`config.mk`:
```
export PLATFORM = ihp-sg13g2
export DESIGN_NAME = countdown_timer_ctrl
export DESIGN_NICKNAME = d
export VERILOG_FILES = /design/src/rtl/countdown_timer_ctrl.sv
export SDC_FILE = /design/constraint.sdc
export NUM_CORES = 1
export LEC_CHECK = 0
export ABC_AREA = 0
export ABC_CLOCK_PERIOD_IN_PS = 1700
export CORE_MARGIN = 25
export CORE_UTILIZATION = 45
export CTS_CLUSTER_DIAMETER = 50
export DETAILED_ROUTE_END_ITERATION = 16
export DONT_BUFFER_PORTS = 1
export PLACE_DENSITY_LB_ADDON = 0.2
export SKIP_CTS_REPAIR_TIMING = 1
export SYNTH_ARGS = -nofsm -noshare
export SYNTH_HDL_FRONTEND = slang
export SYNTH_SLANG_ARGS = --single-unit
```
`constraint.sdc`:
```
create_clock -name clk -period 1.7 [get_ports clk]
set_clock_uncertainty 0.15 [all_clocks]
set_input_delay 0.17 -clock clk [delete_from_list [all_inputs] [get_ports clk]]
set_output_delay 0.17 -clock clk [all_outputs]
set_load 0.1 [all_outputs]
```
`src/rtl/countdown_timer_ctrl.sv`:
```
// Sequencing controller for the MM:SS BCD countdown chain: step tick, preload line, button FSM, expiry.
// Optional expiry alarm enabled by defining COUNTDOWN_ALARM_EN.
`ifndef BCD_BIT_WIDTH
`define BCD_BIT_WIDTH 4
`endif
`ifndef BCD_ZERO
`define BCD_ZERO 4'd0
`endif

module countdown_timer_ctrl #(
   parameter int TICK_DIV    = 100_000_000,
   parameter int ALARM_TICKS = 5
) (
   input  logic                      clk,
   input  logic                      rst,
   input  logic                      start,
   input  logic                      pause,
   input  logic                      clear,
   input  logic [`BCD_BIT_WIDTH-1:0] min_tens,
   input  logic [`BCD_BIT_WIDTH-1:0] min_ones,
   input  logic [`BCD_BIT_WIDTH-1:0] sec_tens,
   input  logic [`BCD_BIT_WIDTH-1:0] sec_ones,
   output logic                      decrease,
   output logic                      stop,
   output logic                      running,
   output logic                      done,
   output logic                      alarm
);

   localparam int PW = $clog2(TICK_DIV);
   localparam logic [PW-1:0] LAST = PW'(TICK_DIV - 1);

   typedef enum logic [1:0] {IDLE, RUN, PAUSE, DONE} state_t;

   state_t        state;
   logic [PW-1:0] prescaler;
   logic          zero;
   logic          wrap;

   assign zero = (min_tens == `BCD_ZERO) && (min_ones == `BCD_ZERO) &&
                 (sec_tens == `BCD_ZERO) && (sec_ones == `BCD_ZERO);
   assign wrap = (prescaler == LAST);

   assign stop    = (state == IDLE);
   assign running = (state == RUN);
   assign done    = (state == DONE);

   always_ff @(posedge clk) begin
      if (rst) begin
         state     <= IDLE;
         prescaler <= '0;
         decrease  <= 1'b0;
      end else begin
         decrease <= 1'b0;
         if (clear) begin
            state     <= IDLE;
            prescaler <= '0;
         end else begin
            case (state)
               IDLE: begin
                  if (start) begin
                     state     <= zero ? DONE : RUN;
                     prescaler <= '0;
                  end
               end
               RUN: begin
                  if (pause) begin
                     state <= PAUSE;
                  end else if (zero) begin
                     // never step past 00:00; prescaler restarts so alarm periods are whole
                     state     <= DONE;
                     prescaler <= '0;
                  end else begin
                     prescaler <= wrap ? '0 : prescaler + 1'b1;
                     decrease  <= wrap;
                  end
               end
               PAUSE: begin
                  if (start) state <= RUN;
               end
               DONE: begin
                  prescaler <= wrap ? '0 : prescaler + 1'b1;
               end
               default: state <= IDLE;
            endcase
         end
      end
   end

`ifdef COUNTDOWN_ALARM_EN
   localparam int AW = (ALARM_TICKS > 1) ? $clog2(ALARM_TICKS) : 1;

   logic [AW-1:0] alarm_cnt;
   logic          enter_done;

   assign enter_done = !clear &&
                       (((state == IDLE) && start && zero) ||
                        ((state == RUN) && !pause && zero));

   always_ff @(posedge clk) begin
      if (rst || clear) begin
         alarm     <= 1'b0;
         alarm_cnt <= '0;
      end else if (enter_done) begin
         alarm     <= 1'b1;
         alarm_cnt <= '0;
      end else if (alarm && (state == DONE) && wrap) begin
         if (alarm_cnt == AW'(ALARM_TICKS - 1)) alarm <= 1'b0;
         else                                   alarm_cnt <= alarm_cnt + 1'b1;
      end
   end
`else
   assign alarm = 1'b0;
`endif

endmodule

```
==> impl_metrics.toml, run 1 <==
[min_path]
min_path_cells = 2
min_path_type = "in -> reg"

[timing]
final_max_slew_viol_count = 0
period_minus_slack_ns = 1.535
drv_fanout = 0
finalHoldViolations = 1
holdWs_ns = -0.01051
fmax_ghz = 0.6514
min_period_over_period = 0.9030
finalSetupViolations = 0
worst_pin_slew_ns = 0.4199
fin_setup_tns_ns = 0
relSlewSlack = 0.8325
rsz0062_at_grt = "no"

[cells_and_area]
num_antenna_cells = 0
stdcell_count = 248
multiInputGateArea_mm2 = 0.001586
register_area_mm2 = 0.001470
nets = 269
synthToLayoutAreaGrowth_pct = 14.14
fin_area_mm2 = 0.003589
drive_above_1_share = 0.09274
nFillCells = 384

[floorplan]
core_mm2 = 0.006592
num_tap_cells = 0
fp-row-count = 21
die_w_um = 133.6
start_util = 0.4770
dieArea_mm2 = 0.01785
die_y_um = 133.6
ioPinCount = 26

[cts]
numCtsBuffers = 9
clkTransAtPathRegs_ns = 0.04
cts-htree-levels = 3
clock_latency_ns = 0.22
clockBufferDepth = 2
clkSinkCount = 30
cts_tree = "done"
cts-root-buf = "buf_4"

[power_and_ir_drop]
p_int_mw = 1.167
comb_power_share = 0.042
p_seq_frac = 0.698
clkPwrFrac = 0.261
powerDensity_mw_per_mm2 = 382.6
power.switching_uw = 206.1
ir_drop_mv = 2.616
p_total_mw = 1.373
leakagePower_nw = 196.2
swShare = 0.1501

[synthesis]
yosysSeqAreaShare = 0.4674
syn_inst = 196
synth_area_leaders = "dfrbpq_1 47%, nor2_1 6.2%, xor2_1 4.6%"
ys.flop_type = "dfrbpq_1"
ys_top_cells_by_count = "30 x dfrbpq_1, 27 x nor2_1, 15 x nand3_1"
synth.avg_cell_area_um2 = 16.04
yosys.cell_types.count = 33
ys_ff_latch = 30
yosys.area.top_type_share = 0.4674
yosysMostFrequentCell = "dfrbpq_1"
yosysWarnings = 1
yosysTopAreaCell = "dfrbpq_1"
netlist_area_mm2 = 0.003144

[setup_path]
start_kind = "flop"
r2r.worst_path.cells = 7
arrival_ns = 1.49
critPathRequiredTime_ns = 1.65
worstSetupPathType = "reg -> reg"
crit_path_max_fanout = 6
end_kind = "flop"

[global_routing]
grt_overflow_total = 0
grt_max_degree = 9
grt_pass1_vias = 1536
antenna_found_initial = 0
grt.total_usage = 0.04542
grt_pass1_wl_mm = 8.899

[outcome]
status = "finished, violations left"
violations = "hold timing"

[placement]
hpwl_mm = 4.317
placedCellCount = 235
port_buffers = 0
placed_area_mm2 = 0.003415
gp_congestion = 0.4944

[drt]
vias = 1423
drt_iter0_drc = 89
dr.pass1.iters = 4
finalWirelength_mm = 5.329
viasPerCell = 5.738
wire_per_inst_um = 21.49
drc = 0
ant_nets = 0

[job]
max-cap-violations = 0
## worst paths after layout
| kind | endpoint | startpoint | slack [ns] |
|---|---|---|---|
| setup / recovery | prescaler[26] | prescaler[5] | 0.16 |
| hold / removal | state[0] | rst | -0.01 |
| setup reg to reg | prescaler[26] | prescaler[5] | 0.16 |
| hold reg to reg | prescaler[23] | prescaler[23] | 0.15 |
## worst max-delay path, stage by stage (launching register included)
cell and delay (ns):
dfrbpq_1 0.21, nand4_1 0.20, buf_1 0.14, nor4_2 0.25, nand2_2 0.15, or3_1 0.16, a21oi_1 0.08, a21o_1 0.09
## cell usage in the layout, fill, tap and decap left out, types with 2 or more instances in the layout
master | Yosys | layout
dfrbpq_1 | 30 | 30
xor2_1 | 10 | 10
buf_4 | 0 | 9
nand4_1 | 6 | 6
nor4_1 | 4 | 4
and2_1 | 3 | 3
or4_1 | 2 | 2
a21oi_1 | 8 | 8
nand3_1 | 15 | 15
dlygate4sd3_1 | 0 | 2
nand2_1 | 14 | 14
nor2b_1 | 2 | 2
xnor2_1 | 7 | 7
tiehi | 1 | 30
nor2_2 | 1 | 2
nor3_1 | 6 | 6
and4_1 | 2 | 2
nand2_2 | 2 | 2
buf_1 | 1 | 12
or2_1 | 4 | 4
inv_1 | 7 | 9
nor2_1 | 27 | 26
a22oi_1 | 3 | 3
nand2b_1 | 11 | 11
nor4_2 | 6 | 6
or2_2 | 2 | 2
a21o_1 | 5 | 5
o21ai_1 | 10 | 10
## area by class of cell
| cell class | instances | area share |
|---|---|---|
| clock buffer | 9 | 0.03640 |
| clock inverter | 2 | 0.003033 |
| inverter | 7 | 0.01062 |
| multi-input combinational | 154 | 0.4419 |
| sequential | 30 | 0.4095 |
| tie | 31 | 0.06269 |
| timing repair buffer | 15 | 0.03589 |
## registers in the layout, indices dropped and copies added (netlist names)
| signal | cells |
|---|---|
| prescaler | 27 |
| state | 2 |
| decrease | 1 |
## cells by family after synthesis
logic type | after synthesis | share of synthesized area
xor+xnor | 17 | 0.07848
flops | 30 | 0.4674
simple gates | 111 | 0.3422
buf+inv | 10 | 0.02481
compound gates | 26 | 0.08248
other cells | 2 | 0.004616
## per-stage QoR
stage                     setup slack [ns]  hold WS [ns]    util
after floorplan                    0.02809        0.1136       -
after global placement              0.1937        0.1391  0.5180
after detailed placement            0.1917        0.1369  0.5180
after CTS                           0.1676      -0.07422  0.5395
after global routing               0.04525     0.0009367  0.5445
final                               0.1649      -0.01051  0.5445
## layer usage
metal   vias to the layer above  routed length (µm)  GRT usage
Metal1                      779                   -          -
Metal2                      627                2843     0.1092
Metal3                       17                2395    0.07600
Metal4                        0                  91          0
Metal5                        -                   0          0
## power by group through the flow
stage	combinational, mW	clock, mW	sequential (mW)
5_1_grt	0.0640	0.405	0.957
6_report	0.0573	0.358	0.958
2_1_floorplan	0.0424	0	0.968
3_5_place_dp	0.0533	0	0.968
4_1_cts	0.0535	0.374	0.957
3_3_place_gp	0.0536	0	0.968
Note: power is estimated with default switching activity, not from simulation.
==> run 2, diff against run 1 <==
- RECOVER_POWER: unset -> 100
==> impl_metrics.toml, run 2 (synthesized netlist as in run 1, its figures left out) <==
[drt]
drt_iter0_drc = 60
viasPerCell = 5.770
wire_per_inst_um = 21.51
drc = 0
finalWirelength_mm = 5.334
dr.pass1.iters = 4
vias = 1431
ant_nets = 0

[global_routing]
grt.total_usage = 0.04542
grt_max_degree = 9
grt_pass1_wl_mm = 8.899
antenna_found_initial = 0
grt_pass1_vias = 1536
grt_overflow_total = 0

[floorplan]
dieArea_mm2 = 0.01785
ioPinCount = 26
core_mm2 = 0.006592
num_tap_cells = 0
die_y_um = 133.6
die_w_um = 133.6
fp-row-count = 21
start_util = 0.4770

[power_and_ir_drop]
leakagePower_nw = 196.4
swShare = 0.1500
comb_power_share = 0.041
p_int_mw = 1.166
p_seq_frac = 0.698
ir_drop_mv = 2.613
power.switching_uw = 205.9
powerDensity_mw_per_mm2 = 383.7
clkPwrFrac = 0.261

[cells_and_area]
final_cell_mix = "30 x dfrbpq_1, 30 x tiehi, 27 x nor2_1, 15 x nand3_1, 14 x nand2_1"
nets = 269
nFillCells = 386
largest_reg_flops = 27
synthToLayoutAreaGrowth_pct = 13.73
drive_above_1_share = 0.08065
reg_top3 = "prescaler (27), state (2), decrease (1)"
num_antenna_cells = 0
regMostFlops = "prescaler"
fin_util = 0.5425

[timing]
drv_fanout = 0
fin_setup_tns_ns = 0
min_period_over_period = 0.9025
period_minus_slack_ns = 1.534
worst_slack_ns = 0.1658
finalHoldViolations = 1
worst_pin_slew_ns = 0.4199
holdWs_ns = -0.01050
rsz0062_at_grt = "no"
finalSetupViolations = 0
fmax_ghz = 0.6518
relSlewSlack = 0.8325
final_max_slew_viol_count = 0

[setup_path]
end_kind = "flop"
critPathSlowestCell = "nor4_2"
start_kind = "flop"
critPathRequiredTime_ns = 1.65
rrSetupSlack_ns = 0.17
worstSetupPathType = "reg -> reg"
r2r-start = "prescaler[5]"
worstPathCellList = "nand4_1 > buf_1 > nor4_2 > nand2_2 > or3_1 > a21oi_1 > a21o_1"
timing.rr.end = "prescaler[26]"
critPathMaxStageDelay_ns = 0.25
crit_path_max_fanout = 6
arrival_ns = 1.49
r2r.worst_path.cells = 7

[min_path]
min_path_type = "in -> reg"
hold_start = "rst"
hold_path_end = "state[0]"
min_path_cells = 2

[cts]
cts-root-buf = "buf_4"
cts-htree-levels = 3
cts_tree = "done"
clockBufferDepth = 2
clock_latency_ns = 0.22
clkSinkCount = 30
numCtsBuffers = 9
clkTransAtPathRegs_ns = 0.04

[outcome]
violations = "hold timing"
status = "finished, violations left"

[placement]
port_buffers = 0
place_ws_ns = 0.1917
gp_congestion = 0.4944
hpwl_mm = 4.317

[job]
max-cap-violations = 0
-- run 2: layer usage --
metal	routed length [µm]	global-route usage	part of all wire
Metal2	2818	0.1092	0.53
Metal3	2416	0.07600	0.45
Metal4	100	0	0.019
Metal5	0	0	0
-- run 2: worst max-delay path: cells and delay by family (launching register included) --
kind / cells / cell delay, ns
buffers and inverters: 1 / 0.14
AO/OA/AOI/OAI: 2 / 0.17
flip-flops: 1 / 0.21
AND/OR/NAND/NOR: 4 / 0.76
-- run 2: cell type report --
| type | count | area [µm²] | share of cell area |
|---|---|---|---|
| multi-input cells | 154 | 1575 | 0.4404 |
| repair buffers | 15 | 127.0 | 0.03551 |
| clock inverters | 2 | 10.89 | 0.003044 |
| inverters | 7 | 38.10 | 0.01065 |
| flip-flops and latches | 30 | 1470 | 0.4110 |
| tie cells | 31 | 225.0 | 0.06291 |
| clock buffers | 9 | 130.6 | 0.03653 |
-- run 2: worst max-delay path by stage --
| stage | endpoint | cells past startpoint | slack [ns] | start |
|---|---|---|---|---|
| 2_1_floorplan | prescaler[7] | 7 | 0.03 | state[1] |
| 3_3_place_gp | prescaler[26] | 7 | 0.19 | prescaler[5] |
| 3_5_place_dp | prescaler[26] | 7 | 0.19 | prescaler[5] |
| 4_1_cts | prescaler[26] | 7 | 0.17 | prescaler[5] |
| 5_1_grt | prescaler[19] | 7 | 0.02 | state[0] |
| 6_report | prescaler[26] | 7 | 0.17 | prescaler[5] |
-- run 2: metrics by stage --
step | std cells | area (µm²) | hold slack (ns) | power, mW
final | 248 | 3576 | -0.01050 | 1.372
after global routing | 248 | 3576 | 0.0009367 | 1.424
after CTS | 246 | 3556 | -0.07422 | 1.384
after detailed placement | 235 | 3415 | 0.1369 | 1.021
after global placement | 235 | 3415 | 0.1391 | 1.021
after floorplan | 225 | 3358 | 0.1136 | 1.010
-- run 2: power groups by stage --
stage	Sequential [mW]	Clock [mW]	Combinational [mW]
3_3_place_gp	0.968	0	0.0536
2_1_floorplan	0.968	0	0.0424
3_5_place_dp	0.968	0	0.0533
6_report	0.958	0.358	0.0568
4_1_cts	0.957	0.374	0.0535
5_1_grt	0.956	0.405	0.0634
